File: src/rtl/cordic_arbiter.sv
// -----------------------------------------------------------------------------
// cordic_arbiter
//
// Purpose:
//   Round-robin scheduler sharing one fixed-latency CORDIC magnitude/angle
//   pipeline between N_REQ gradient requesters. One (dx, dy) pair is issued
//   per cycle from the winning requester. The requester ID travels alongside
//   the core through a CORE_LAT-deep tag pipeline so that every result can be
//   routed back to its originator. Per-requester credit counters cap the
//   number of in-flight operations. A level-sensitive flush stops new issues
//   and drains the pipeline.
//
// Ports:
//   clk, rst              clock; asynchronous active-low reset
//   req_valid/req_ready   per-requester request handshake (ready is combinational)
//   req_x, req_y          packed operands, requester i at [i*DW +: DW]
//   core_x/y/z, core_valid           registered issue to the core (z is always 0)
//   core_out_x/z, core_out_valid     result from the core
//   res_valid             registered one-hot result strobe
//   res_mag, res_ang      registered result, shared by all requesters
//   flush, flush_done     drain request / one-cycle drain-complete pulse
//   busy                  registered: something in flight or state not IDLE
//   tag_err               sticky tag-pipeline / credit-underflow error
//   dbg_state             current FSM state (0 IDLE, 1 RUN, 2 DRAIN)
//
// Handshake: a requester transfers one operand pair in every cycle where its
// req_valid and req_ready bits are both high at the rising clock edge. At most
// one req_ready bit is high per cycle, and req_ready is never high without
// the matching req_valid. Results carry no backpressure.
// -----------------------------------------------------------------------------
module cordic_arbiter #(
    parameter int N_REQ    = 4,
    parameter int DW       = 16,
    parameter int NORM     = 20,
    parameter int CORE_LAT = 15,
    parameter int MAX_OUT  = 8,
    parameter int CW       = 4
) (
    input  logic                  clk,
    input  logic                  rst,
    input  logic [N_REQ-1:0]      req_valid,
    output logic [N_REQ-1:0]      req_ready,
    input  logic [N_REQ*DW-1:0]   req_x,
    input  logic [N_REQ*DW-1:0]   req_y,
    output logic [DW-1:0]         core_x,
    output logic [DW-1:0]         core_y,
    output logic [NORM-1:0]       core_z,
    output logic                  core_valid,
    input  logic [NORM-1:0]       core_out_x,
    input  logic [NORM-1:0]       core_out_z,
    input  logic                  core_out_valid,
    output logic [N_REQ-1:0]      res_valid,
    output logic [NORM-1:0]       res_mag,
    output logic [NORM-1:0]       res_ang,
    input  logic                  flush,
    output logic                  flush_done,
    output logic                  busy,
    output logic                  tag_err,
    output logic [1:0]            dbg_state
);

    localparam int IW = (N_REQ > 1) ? $clog2(N_REQ) : 1;

    typedef enum logic [1:0] {
        S_IDLE  = 2'd0,
        S_RUN   = 2'd1,
        S_DRAIN = 2'd2
    } state_t;

    state_t              state;
    // Set once a drain completes while flush is still held, so a long flush
    // does not re-enter DRAIN and pulse flush_done repeatedly.
    logic                drained;
    logic [IW-1:0]       rr_ptr;
    logic [CW-1:0]       credit [N_REQ];

    logic [DW-1:0]       slot_x [N_REQ];
    logic [DW-1:0]       slot_y [N_REQ];
    logic [N_REQ-1:0]    eligible;
    logic                grant_any;
    logic [IW-1:0]       grant_id;
    logic [N_REQ-1:0]    grant_vec;
    int                  scan;

    // ID of the operand currently presented on core_x/core_y.
    logic [IW-1:0]       core_id;

    // tag_v[k]/tag_id[k] is stage k+1 of the tag pipeline; stage CORE_LAT
    // lines up with core_out_valid.
    logic [CORE_LAT-1:0] tag_v;
    logic [IW-1:0]       tag_id [CORE_LAT];
    logic                tag_out_v;
    logic [IW-1:0]       tag_out_id;
    logic                pipe_empty;
    logic [N_REQ-1:0]    underflow_vec;

    // ------------------------------------------------------------------
    // Operand unpacking and eligibility
    // ------------------------------------------------------------------
    always_comb begin
        for (int i = 0; i < N_REQ; i++) begin
            slot_x[i]   = req_x[i*DW +: DW];
            slot_y[i]   = req_y[i*DW +: DW];
            eligible[i] = req_valid[i]
                          && (credit[i] < CW'(MAX_OUT))
                          && !flush
                          && (state != S_DRAIN);
        end
    end

    // ------------------------------------------------------------------
    // Round-robin pick: first eligible requester at or after rr_ptr.
    // The wrap is done by subtraction so non-power-of-two N_REQ works.
    // ------------------------------------------------------------------
    always_comb begin
        grant_any = 1'b0;
        grant_id  = '0;
        scan      = 0;
        for (int k = 0; k < N_REQ; k++) begin
            scan = int'(rr_ptr) + k;
            if (scan >= N_REQ) begin
                scan = scan - N_REQ;
            end
            if (!grant_any && eligible[scan[IW-1:0]]) begin
                grant_any = 1'b1;
                grant_id  = scan[IW-1:0];
            end
        end
    end

    // Eligibility already includes req_valid, so a grant is a handshake.
    assign grant_vec  = grant_any ? (N_REQ'(1) << grant_id) : '0;
    assign req_ready  = grant_vec;

    assign pipe_empty = !core_valid && (tag_v == '0);
    assign tag_out_v  = tag_v[CORE_LAT-1];
    assign tag_out_id = tag_id[CORE_LAT-1];

    // Drain completes in the same cycle the FSM leaves DRAIN.
    assign flush_done = (state == S_DRAIN) && pipe_empty;

    assign core_z     = '0;
    assign dbg_state  = state;

    // A result strobe for a requester with no credit and no concurrent
    // handshake means the bookkeeping has gone wrong.
    always_comb begin
        for (int i = 0; i < N_REQ; i++) begin
            underflow_vec[i] = res_valid[i] && !grant_vec[i] && (credit[i] == '0);
        end
    end

    // ------------------------------------------------------------------
    // Control FSM, round-robin pointer and busy flag
    // ------------------------------------------------------------------
    always_ff @(posedge clk or negedge rst) begin
        if (!rst) begin
            state   <= S_IDLE;
            drained <= 1'b0;
            rr_ptr  <= '0;
            busy    <= 1'b0;
        end else begin
            busy <= (state != S_IDLE) || !pipe_empty;

            if (grant_any) begin
                rr_ptr <= (int'(grant_id) == N_REQ - 1) ? '0 : grant_id + IW'(1);
            end

            if (!flush) begin
                drained <= 1'b0;
            end else if ((state == S_DRAIN) && pipe_empty) begin
                drained <= 1'b1;
            end

            case (state)
                S_IDLE: begin
                    if (flush && !drained) begin
                        state <= S_DRAIN;
                    end else if (!flush && (req_valid != '0)) begin
                        state <= S_RUN;
                    end
                end
                S_RUN: begin
                    if (flush) begin
                        state <= S_DRAIN;
                    end else if ((req_valid == '0) && pipe_empty) begin
                        state <= S_IDLE;
                    end
                end
                S_DRAIN: begin
                    if (pipe_empty) begin
                        state <= S_IDLE;
                    end
                end
                default: state <= S_IDLE;
            endcase
        end
    end

    // ------------------------------------------------------------------
    // Issue register, tag pipeline, result return, credits, error flag
    // ------------------------------------------------------------------
    always_ff @(posedge clk or negedge rst) begin
        if (!rst) begin
            core_x     <= '0;
            core_y     <= '0;
            core_valid <= 1'b0;
            core_id    <= '0;
            tag_v      <= '0;
            for (int k = 0; k < CORE_LAT; k++) begin
                tag_id[k] <= '0;
            end
            res_valid  <= '0;
            res_mag    <= '0;
            res_ang    <= '0;
            tag_err    <= 1'b0;
            for (int i = 0; i < N_REQ; i++) begin
                credit[i] <= '0;
            end
        end else begin
            // Issue: operands hold their last values while no grant occurs.
            core_valid <= grant_any;
            if (grant_any) begin
                core_x  <= slot_x[grant_id];
                core_y  <= slot_y[grant_id];
                core_id <= grant_id;
            end

            // Tag pipeline runs in lock-step with the core input.
            tag_v     <= {tag_v[CORE_LAT-2:0], core_valid};
            tag_id[0] <= core_id;
            for (int k = 1; k < CORE_LAT; k++) begin
                tag_id[k] <= tag_id[k-1];
            end

            // Return path is driven by the tag, not by core_out_valid, so a
            // misbehaving core cannot steer a result to the wrong requester.
            res_valid <= tag_out_v ? (N_REQ'(1) << tag_out_id) : '0;
            if (tag_out_v) begin
                res_mag <= core_out_x;
                res_ang <= core_out_z;
            end

            // Credits: simultaneous grant and result leave the count unchanged.
            for (int i = 0; i < N_REQ; i++) begin
                if (grant_vec[i] && !res_valid[i]) begin
                    credit[i] <= credit[i] + CW'(1);
                end else if (!grant_vec[i] && res_valid[i] && (credit[i] != '0)) begin
                    credit[i] <= credit[i] - CW'(1);
                end
            end

            if ((tag_out_v != core_out_valid) || (underflow_vec != '0)) begin
                tag_err <= 1'b1;
            end
        end
    end

endmodule

File: config.mk
export PLATFORM = asap7
export DESIGN_NAME = cordic_arbiter
export DESIGN_NICKNAME = d
export VERILOG_FILES = /design/src/rtl/cordic_arbiter.sv
export SDC_FILE = /design/constraint.sdc
export NUM_CORES = 1
export LEC_CHECK = 0
export BUFFER_PORTS_ARGS = -buffer_cell BUFx4_ASAP7_75t_R
export CAP_MARGIN = 15
export CORE_UTILIZATION = 40
export CORNER = TC
export DETAILED_ROUTE_END_ITERATION = 7
export PLACE_DENSITY_LB_ADDON = 0.05
export SKIP_CTS_REPAIR_TIMING = 1
export SLEW_MARGIN = 20
export SYNTH_ARGS = -nofsm -noshare
export SYNTH_HDL_FRONTEND = slang
export SYNTH_SLANG_ARGS = --single-unit
File: constraint.sdc
# times in ps, capacitances in fF
create_clock -name clk -period 970 [get_ports clk]
set_input_delay 194 -clock clk [delete_from_list [all_inputs] [get_ports clk]]
set_output_delay 194 -clock clk [all_outputs]
set_load 0.5 [all_outputs]
==> reports/results.tsv, run 1 <==
metric	value	unit
post-route-drc-count	0	
cts_sinks	147	
finalCritPeriodShare	0.6611	
clock_latency	86	ps
clockBufferDepth	2	
maxSlewHeadroom	0.3581	
synth_fa_ha_area_frac	0.01280	
synth_comb_area_leader	compound AO/OA/AOI/OAI gates	
p_per_area	5432	nW/µm²
whs_endpoint	tag_id[20]	
critical-path-slowest-cell	OR4x2	
firstDrtPassIters	4	
r2r_slack	514	ps
final_cell_mix	BUFx4 (262), INVx1 (156), DFFASRHQNx1 (147), TIEHIx1 (147), OA21x2 (67)	
final_antenna_net_count	0	
rows	61	
coreArea	273.9	µm²
first_global_vias	7944	
fin_hold_ws	41.66	ps
drv_slew	0	
worst_pin_slew	205.4	ps
crit_path_end_kind	primary output	
r2r_cells	11	
io_buffers	261	
power_leakage	0.1120	µW
drv_cap	0	
die_h	18.71	µm
min_path_type	flop to flop	
start_kind	input port	
synthFlopType	DFFASRHQNx1	
path_buf_inv	4	
place_hpwl	1941	µm
crit_type	input port to primary output	
critical_path.max_stage_delay	58	ps
root_buffer	BUFx4	
htree_levels	4	
overflow	0	
wirelength	2662	µm
path_max_fanout	26	
synth_seq_cells	147	
crit_chain	BUFx4, INVx2, OA211x2, OR4x2, INVx2, BUFx4	
ir_worst_vdd	2.393	mV
synth-async-reset-ratio	1.000	
syn_area	111.6	µm²
placed_area	144.9	µm²
postSynthAreaPerCell	0.1459	µm²
final_nets	1341	
fin_area	151.1	µm²
timing.rr.start	rr_ptr[0]	
yosys.area_share.xor_xnor	0.01162	
r2r-end	credit[7]	
finalHoldViolations	0	
io_pins	282	
max_freq	1559	MHz
finalClockSkew	5.775	ps
cpLargestDelayFamily	buffers and inverters	
die_w	18.71	µm
vias_per_cell	6.434	
synth_compound_area_frac	0.2444	
cts_buffers	17	
cp.arrival	447	ps
globalplace.congestion	0.5477	
final.fill_count	1545	
placedCellCount	1259	
min_from	tag_id[22]	
synth_seq_area_share	0.4992	
wl_per_cell	2.059	µm
setup_viol	0	
yosys.area_share.simple	0.1234	
cts_tree	done	
yosys_warnings	1	
antenna_cells	0	
drive_above_1_share	0.4176	
required	776	ps
yosysUniqueCellTypes	42	
final_cells	1293	
period_needed	641.3	ps
hold_path_depth	1	
drt_iter0_markers	246	
grt_use_total	0.09160	
start_util	0.4075	
vias	8319	
fin_setup_tns	0	ps
crit_path_start	flush	
dieArea	349.9	µm²
final_common_cell	BUFx4	
outcome	finished, final reports clean	
clk_pin_slew_worst_paths	17	ps
synthToLayoutAreaGrowth	35.35	%
syn_inst	765	
rsz0062_at_grt	no	
grt_max_degree	93	
grt_first_pass_wirelength	4047	µm
[where the power goes]
part	switching, µW	total [µW]	internal (µW)
Sequential	38.1	316	277
Clock	81.6	169	87.8
Combinational	133	336	203
Total	253	821	568
[worst reg2reg max path: cells and delay by family, from the launching register on]
kind                     cells  stage delay [ps]
buffers and inverters        2               47
AND/OR/NAND/NOR              3              123
adder cells (fa/ha/maj)      2               56
AO/OA/AOI/OAI                4              121
flip-flops                   1               90
[synthesized netlist by cell type, types with 2 or more instances]
master	n	area (µm²)
OR2x2	2	0.1750
AO211x2	7	1.633
AOI21x1	11	1.283
BUFx3	7	0.6124
OA22x2	32	4.666
BUFx6f	3	0.4374
AND4x1	8	0.8165
OA21x2	67	6.838
NAND2x1	14	1.225
AOI211x1	2	0.3499
AO21x2	2	0.2041
AO21x1	49	4.287
XNOR2x2	5	0.8019
OAI21x1	11	1.283
NOR2x1	7	0.6124
NAND2x2	2	0.2916
AO22x1	2	0.2624
DFFASRHQNx1	147	55.72
NAND3x1	2	0.3208
AO221x1	37	5.395
NOR3x1	2	0.3208
AND2x2	51	4.461
INVx1	156	6.823
BUFx2	50	3.645
OR3x1	13	1.137
INVx2	3	0.1750
FAx1	7	1.429
AND3x1	42	3.674
INVx3	2	0.1458
XOR2x2	2	0.3208
NOR2x2	2	0.2916
OA211x2	8	0.9331
[per-layer routing]
metal	global-route usage	wire length (µm)	vias up
M7	0	0	-
M6	0	0	0
M5	0.04685	222	0
M4	0.04966	337	197
M3	0.1658	1175	529
M2	0.1955	926	4469
M1	-	-	3124
[worst max-delay path by stage]
stage / cells past startpoint / end
2_1_floorplan: 5 / req_ready[3]
3_3_place_gp: 6 / req_ready[3]
3_5_place_dp: 6 / req_ready[3]
4_1_cts: 6 / req_ready[3]
5_1_grt: 6 / req_ready[3]
6_report: 6 / req_ready[3]
[stage by stage]
stage	total power [µW]	setup slack [ps]	util
3_3_place_gp	655.8	331.1	0.5288
6_report	820.8	328.8	0.5516
4_1_cts	826.5	332.5	0.5484
3_5_place_dp	657.1	333.0	0.5288
5_1_grt	852.1	321.5	0.5516
2_1_floorplan	535.7	424.8	-
[layout make-up]
| type | instances | area (µm²) | area share |
|---|---|---|---|
| multi-input combinational | 393 | 43.78 | 0.2898 |
| clock inverter | 13 | 1.662 | 0.01100 |
| clock buffer | 19 | 3.718 | 0.02460 |
| sequential | 147 | 55.72 | 0.3688 |
| timing repair buffer | 270 | 28.12 | 0.1861 |
| tap | 122 | 3.558 | 0.02354 |
| tie | 167 | 7.305 | 0.04834 |
| inverter | 162 | 7.232 | 0.04786 |
[flip-flops by register name, indices dropped and copies added, names as in the netlist, 4 cells and up]
register,flops
core_x,16
core_y,16
res_valid,4
credit,16
tag_v,15
tag_id,28
res_ang,20
res_mag,20
[logic make-up after synthesis]
group,after synthesis
AO/OA/AOI/OAI,229
adder cells (fa/ha/maj),7
AND/OR/NAND/NOR,149
flip-flops,147
XOR/XNOR,8
buffers and inverters,223
other,2
(Power assumes the default switching activity.)
==> inputs of run 2 (changes only) <==
clock period = 580 ps   (was 970 ps; I/O delays follow)
==> run 2 against run 1 <==
Against the previous run: via count grew 1.1%; cell count shrank 0.15%; register-to-register slack lost 390 ps; utilization is essentially flat; sequential cell count is the same; sequential share of layout area is essentially flat; count of clock-buffer cells in the layout shrank 1; setup slack lost 290 ps; critical path type is now flop to primary output; largest cell class unchanged; final area is essentially flat; first-iteration DRC count shrank 15%; wire length shrank 0.60%; hold slack lost 0.84 ps.
==> reports/results.tsv, run 2 (synthesis results as in run 1) <==
metric	value	unit	change
outcome	finished, final reports clean		
vias_per_cell	6.513		+1.2%
coreArea	273.9	µm²	unchanged
cp.arrival	423	ps	-25 ps
drt_iter0_markers	210		-15%
grt_first_pass_wirelength	4080	µm	+0.82%
die_w	18.71	µm	unchanged
firstDrtPassIters	4		unchanged
path_max_fanout	26		unchanged
wirelength	2646	µm	-0.60%
maxSlewHeadroom	0.3472		-0.01089
final_antenna_net_count	0		unchanged
drv_cap	0		unchanged
crit_chain	INVx3, OA211x2, OR4x2, INVx2, BUFx4		
cts_tree	done		
fin_setup_tns	0	ps	unchanged
globalplace.congestion	0.5384		-1.7%
worst_pin_slew	208.9	ps	+3.485 ps
io_buffers	261		unchanged
finalHoldViolations	0		unchanged
r2r_slack	127	ps	-388 ps
start_util	0.4075		unchanged
final_nets	1339		-0.15%
required	464	ps	-312 ps
pwr-share-clk	0.210		+0.004
root_buffer	BUFx4		
power_leakage	0.1109	µW	-0.94%
start_kind	flop		
grt_max_degree	100		+7.5%
r2r_cells	11		unchanged
largest_reg_flops	28		unchanged
synthToLayoutAreaGrowth	35.28	%	about the same
clockBufferDepth	2		unchanged
period_needed	538.5	ps	
crit_type	flop to primary output		
power.internal	944.9	µW	+66%
htree_levels	4		unchanged
setup_viol	0		unchanged
crit_path_end_kind	primary output		
finalCritPeriodShare	0.9285		
wl_m4	360	µm	+6.8%
timing.rr.start	rr_ptr[0]		
dieArea	349.9	µm²	unchanged
r2r-end	credit[7]		
io_pins	282		unchanged
reg_top3	tag_id (28), res_ang (20), res_mag (20)		
drv_slew	0		unchanged
critical_path.max_stage_delay	99	ps	+41 ps
drt-m2-wl	918	µm	-0.86%
grt_use_total	0.09185		+0.0002434
seqPwrFrac	0.383		about the same
place_hpwl	1925	µm	-0.84%
cts_sinks	147		unchanged
final_common_cell	BUFx4		
drive_above_1_share	0.4166		-0.0009964
wl_per_cell	2.050	µm	-0.45%
die_h	18.71	µm	unchanged
post-route-drc-count	0		unchanged
clock_latency	85	ps	about the same
wl_m3	1125	µm	-4.3%
cts_buffers	17		unchanged
rsz0062_at_grt	no		
first_global_vias	8009		+0.82%
regMostFlops	tag_id		
min_path_type	input port to asynchronous set/reset pin		
finalClockSkew	5.984	ps	+0.2091 ps
vias	8408		+1.1%
switching_power	430.3	µW	+70%
p_per_area	9107	nW/µm²	+68%
max_freq	1857	MHz	
clk_pin_slew_worst_paths	19	ps	about the same
antenna_cells	0		unchanged
ir_worst_vdd	4.422	mV	+85%
p_comb_frac	0.407		-0.002
fin_area	151.0	µm²	about the same
swShare	0.3129		+0.004859
rows	61		unchanged
final_cell_mix	BUFx4 (262), INVx1 (156), DFFASRHQNx1 (147), TIEHIx1 (147), OA21x2 (67)		
overflow	0		unchanged
placed_area	145.0	µm²	about the same
critical-path-slowest-cell	DFFASRHQNx1		
-- run 2: cell types whose count changed in the layout (fill, tap and decap cells not counted), sizes merged --
| cell | delta |
|---|---|
| CKINVDC | +3 |
| BUF | -3 |
| INV | -2 |
-- run 2: cell type report --
cell class	count	area, µm²
Clock buffer	18	3.543
Multi-Input combinational cell	393	43.78
Tie cell	167	7.305
Tap cell	122	3.558
Inverter	162	7.232
Timing Repair Buffer	268	27.37
Clock inverter	14	2.508
Sequential cell	147	55.72
Fill cell	1552	122.9
-- run 2: power by group through the flow --
stage	combinational (µW)	sequential, µW	clock, µW
global route	591	534	302
finish	560	527	288
detailed placement	563	535	0
floorplan	379	517	0
CTS	566	528	293
global placement	562	535	0
-- run 2: worst max-delay path: cells and delay by family, from the launching register on --
family          cells  cell delay (ps)
flops               1               99
simple gates        1               58
compound gates      1               46
buf+inv             3              117
-- run 2: per-stage QoR --
stage / hold slack [ps] / power [µW] / util / std cells / setup slack (ps)
6_report: 40.82 / 1375 / 0.5513 / 1291 / 41.50
5_1_grt: 39.34 / 1428 / 0.5513 / 1291 / 29.38
4_1_cts: 41.63 / 1387 / 0.5513 / 1291 / 46.34
3_5_place_dp: 46.92 / 1098 / 0.5292 / 1259 / 86.15
3_3_place_gp: 46.84 / 1097 / 0.5292 / 1259 / 90.55
2_1_floorplan: 46.63 / 895.8 / - / 930 / 140.4
-- run 2: per-layer routing --
layer  global-route usage  part of all wire  up-vias
M1                      -                 -     3120
M2                 0.2022              0.35     4454
M3                 0.1589              0.43      620
M4                0.05169              0.14      214
M5                0.04814             0.091        0
M6                      0                 0        0
M7                      0                 0        -
-- run 2: worst max path at each step --
stage,depth (start not counted),to,startpoint
floorplan,11,credit[7],req_valid[0]
CTS,5,req_ready[3],dbg_state[0]
global placement,12,credit[7],req_valid[0]
detailed placement,12,credit[7],req_valid[0]
finish,5,req_ready[3],dbg_state[0]
global route,5,req_ready[3],dbg_state[0]
==> inputs of run 3 (changes only) <==
CORE_UTILIZATION = 53   (was 40)
CTS_CLUSTER_DIAMETER = 20   (was unset)
clock period = 550 ps   (was 580 ps; I/O delays follow)
==> run 3 against run 2 <==
Against the previous run: via count up 0.42%; clock skew up 3.0 ps; die area down 22%; utilization up 17 points; clock power about the same; first-iteration DRC count up 41%; setup slack worse by 3.1 ps.
==> reports/results.tsv, run 3 (synthesis results as in run 1) <==
metric	value	unit	change
io_pins	282		unchanged
power.internal	1006	µW	+6.5%
critical_path.max_stage_delay	89	ps	-10 ps
timing.rr.start	rr_ptr[0]		
seqPwrFrac	0.387		+0.004
switching_power	433.2	µW	+0.67%
drv_slew	0		unchanged
whs_endpoint	tag_id[10]		
cts_tree	done		
cp.arrival	402	ps	-21 ps
regArea	55.72	µm²	unchanged
firstDrtPassIters	4		unchanged
coreArea	207.1	µm²	-24%
finalClockSkew	8.975	ps	+2.991 ps
final.fill_count	1126		-27%
largest_reg_flops	28		unchanged
cp.depth	6		+1
vias	8443		+0.42%
critical-path-slowest-cell	DFFASRHQNx1		
cts_buffers	17		unchanged
post-route-drc-count	0		unchanged
grt_use_total	0.1125		+0.02069
min_from	tag_id[12]		
p_per_area	9596	nW/µm²	+5.4%
start_util	0.5391		+0.1315
dieArea	272.7	µm²	-22%
wl_per_cell	1.983	µm	-3.3%
finalCritPeriodShare	0.9302		
outcome	finished, final reports clean		
path_max_fanout	27		+3.8%
final_nets	1341		+0.15%
place_hpwl	1890	µm	-1.8%
multi_input_area	43.78	µm²	unchanged
period_needed	511.6	ps	
antenna_cells	0		unchanged
crit_chain	NAND3x1, AO211x2, AO211x2, NAND2x2, INVx3, BUFx4		
worst_pin_slew	216.7	ps	+7.772 ps
path_buf_inv	2		-1
pwr-share-clk	0.201		-0.009
first_global_vias	8002		-0.087%
root_buffer	BUFx4		
reg_top3	tag_id (28), res_ang (20), res_mag (20)		
regMostFlops	tag_id		
overflow	0		unchanged
hold_path_depth	1		
p_comb_frac	0.412		+0.005
grt_first_pass_wirelength	3883	µm	-4.8%
maxSlewHeadroom	0.3229		-0.02429
start_kind	flop		
final_cell_mix	BUFx4 (262), INVx1 (156), DFFASRHQNx1 (147), TIEHIx1 (147), OA21x2 (67)		
clk_pin_slew_worst_paths	15	ps	-3 ps
crit_type	flop to primary output		
swShare	0.3009		-0.01197
wl_m3	1117	µm	-0.71%
power_leakage	0.1109	µW	about the same
max_freq	1955	MHz	
drt_iter0_markers	296		+41%
rsz0062_at_grt	no		
required	440	ps	-24 ps
ir_worst_vdd	3.217	mV	-27%
die_w	16.51	µm	-12%
min_path_type	flop to flop		
synthToLayoutAreaGrowth	34.39	%	
total_power	1440	µW	+4.7%
drv_cap	0		unchanged
wirelength	2530	µm	-4.4%
grt_max_degree	76		-24%
vias_per_cell	6.617		+1.6%
drt-m2-wl	798	µm	-13%
globalplace.congestion	0.5774		+7.2%
fin_setup_tns	0	ps	unchanged
setup_viol	0		unchanged
cpLargestDelayFamily	flip-flops		
clock_latency	87	ps	+2 ps
cts_sinks	147		unchanged
final_antenna_net_count	0		unchanged
r2r-end	credit[7]		
finalHoldViolations	0		unchanged
wl_m4	374	µm	+3.9%
r2r_cells	11		unchanged
io_buffers	261		unchanged
clockBufferDepth	2		unchanged
htree_levels	4		unchanged
die_h	16.51	µm	-12%
timing.critical_path.mode_cell	AO211x2		
rows	53		-13%
drive_above_1_share	0.4171		+0.0004986
crit_path_end_kind	primary output		
r2r_slack	96	ps	-31 ps
final_common_cell	BUFx4		
## run 3: power by group through the flow
stage                     Sequential (µW)  Clock, µW  Combinational [µW]
after floorplan                       545          0                 399
after global placement                563          0                 589
after detailed placement              565          0                 593
after CTS                             558        291                 597
after global routing                  564        301                 623
final                                 558        289                 593
## run 3: worst max-delay path by stage
stage | startpoint | end
2_1_floorplan | req_valid[0] | credit[7]
3_3_place_gp | req_valid[0] | credit[7]
3_5_place_dp | req_valid[0] | credit[7]
4_1_cts | rr_ptr[0] | req_ready[2]
5_1_grt | rr_ptr[0] | req_ready[2]
6_report | rr_ptr[0] | req_ready[2]
## run 3: cell type report
type                       count  area share
sequential                   147      0.3714
multi-input combinational    393      0.2918
timing repair buffer         270      0.1836
tie                          167     0.04869
inverter                     162     0.04820
clock buffer                  22     0.02731
tap                          106     0.02060
clock inverter                 9    0.008358
## run 3: stage by stage
stage	std cells	setup WS (ps)	utilization	area [µm²]	hold WS, ps
floorplan	930	116.4	-	118.9	46.63
global placement	1245	69.47	0.6986	144.7	46.81
detailed placement	1245	64.16	0.6986	144.7	47.60
CTS	1276	44.20	0.7244	150.0	43.30
global route	1276	24.63	0.7244	150.0	43.30
finish	1276	38.41	0.7244	150.0	41.10
## run 3: per-layer routing
layer / GRT usage / up-vias / share of wire
M7: 0 / - / 0
M2: 0.2384 / 4437 / 0.32
M1: - / 3123 / -
M4: 0.05965 / 212 / 0.15
M3: 0.2056 / 669 / 0.44
M5: 0.05805 / 2 / 0.095
M6: 0 / 0 / 0
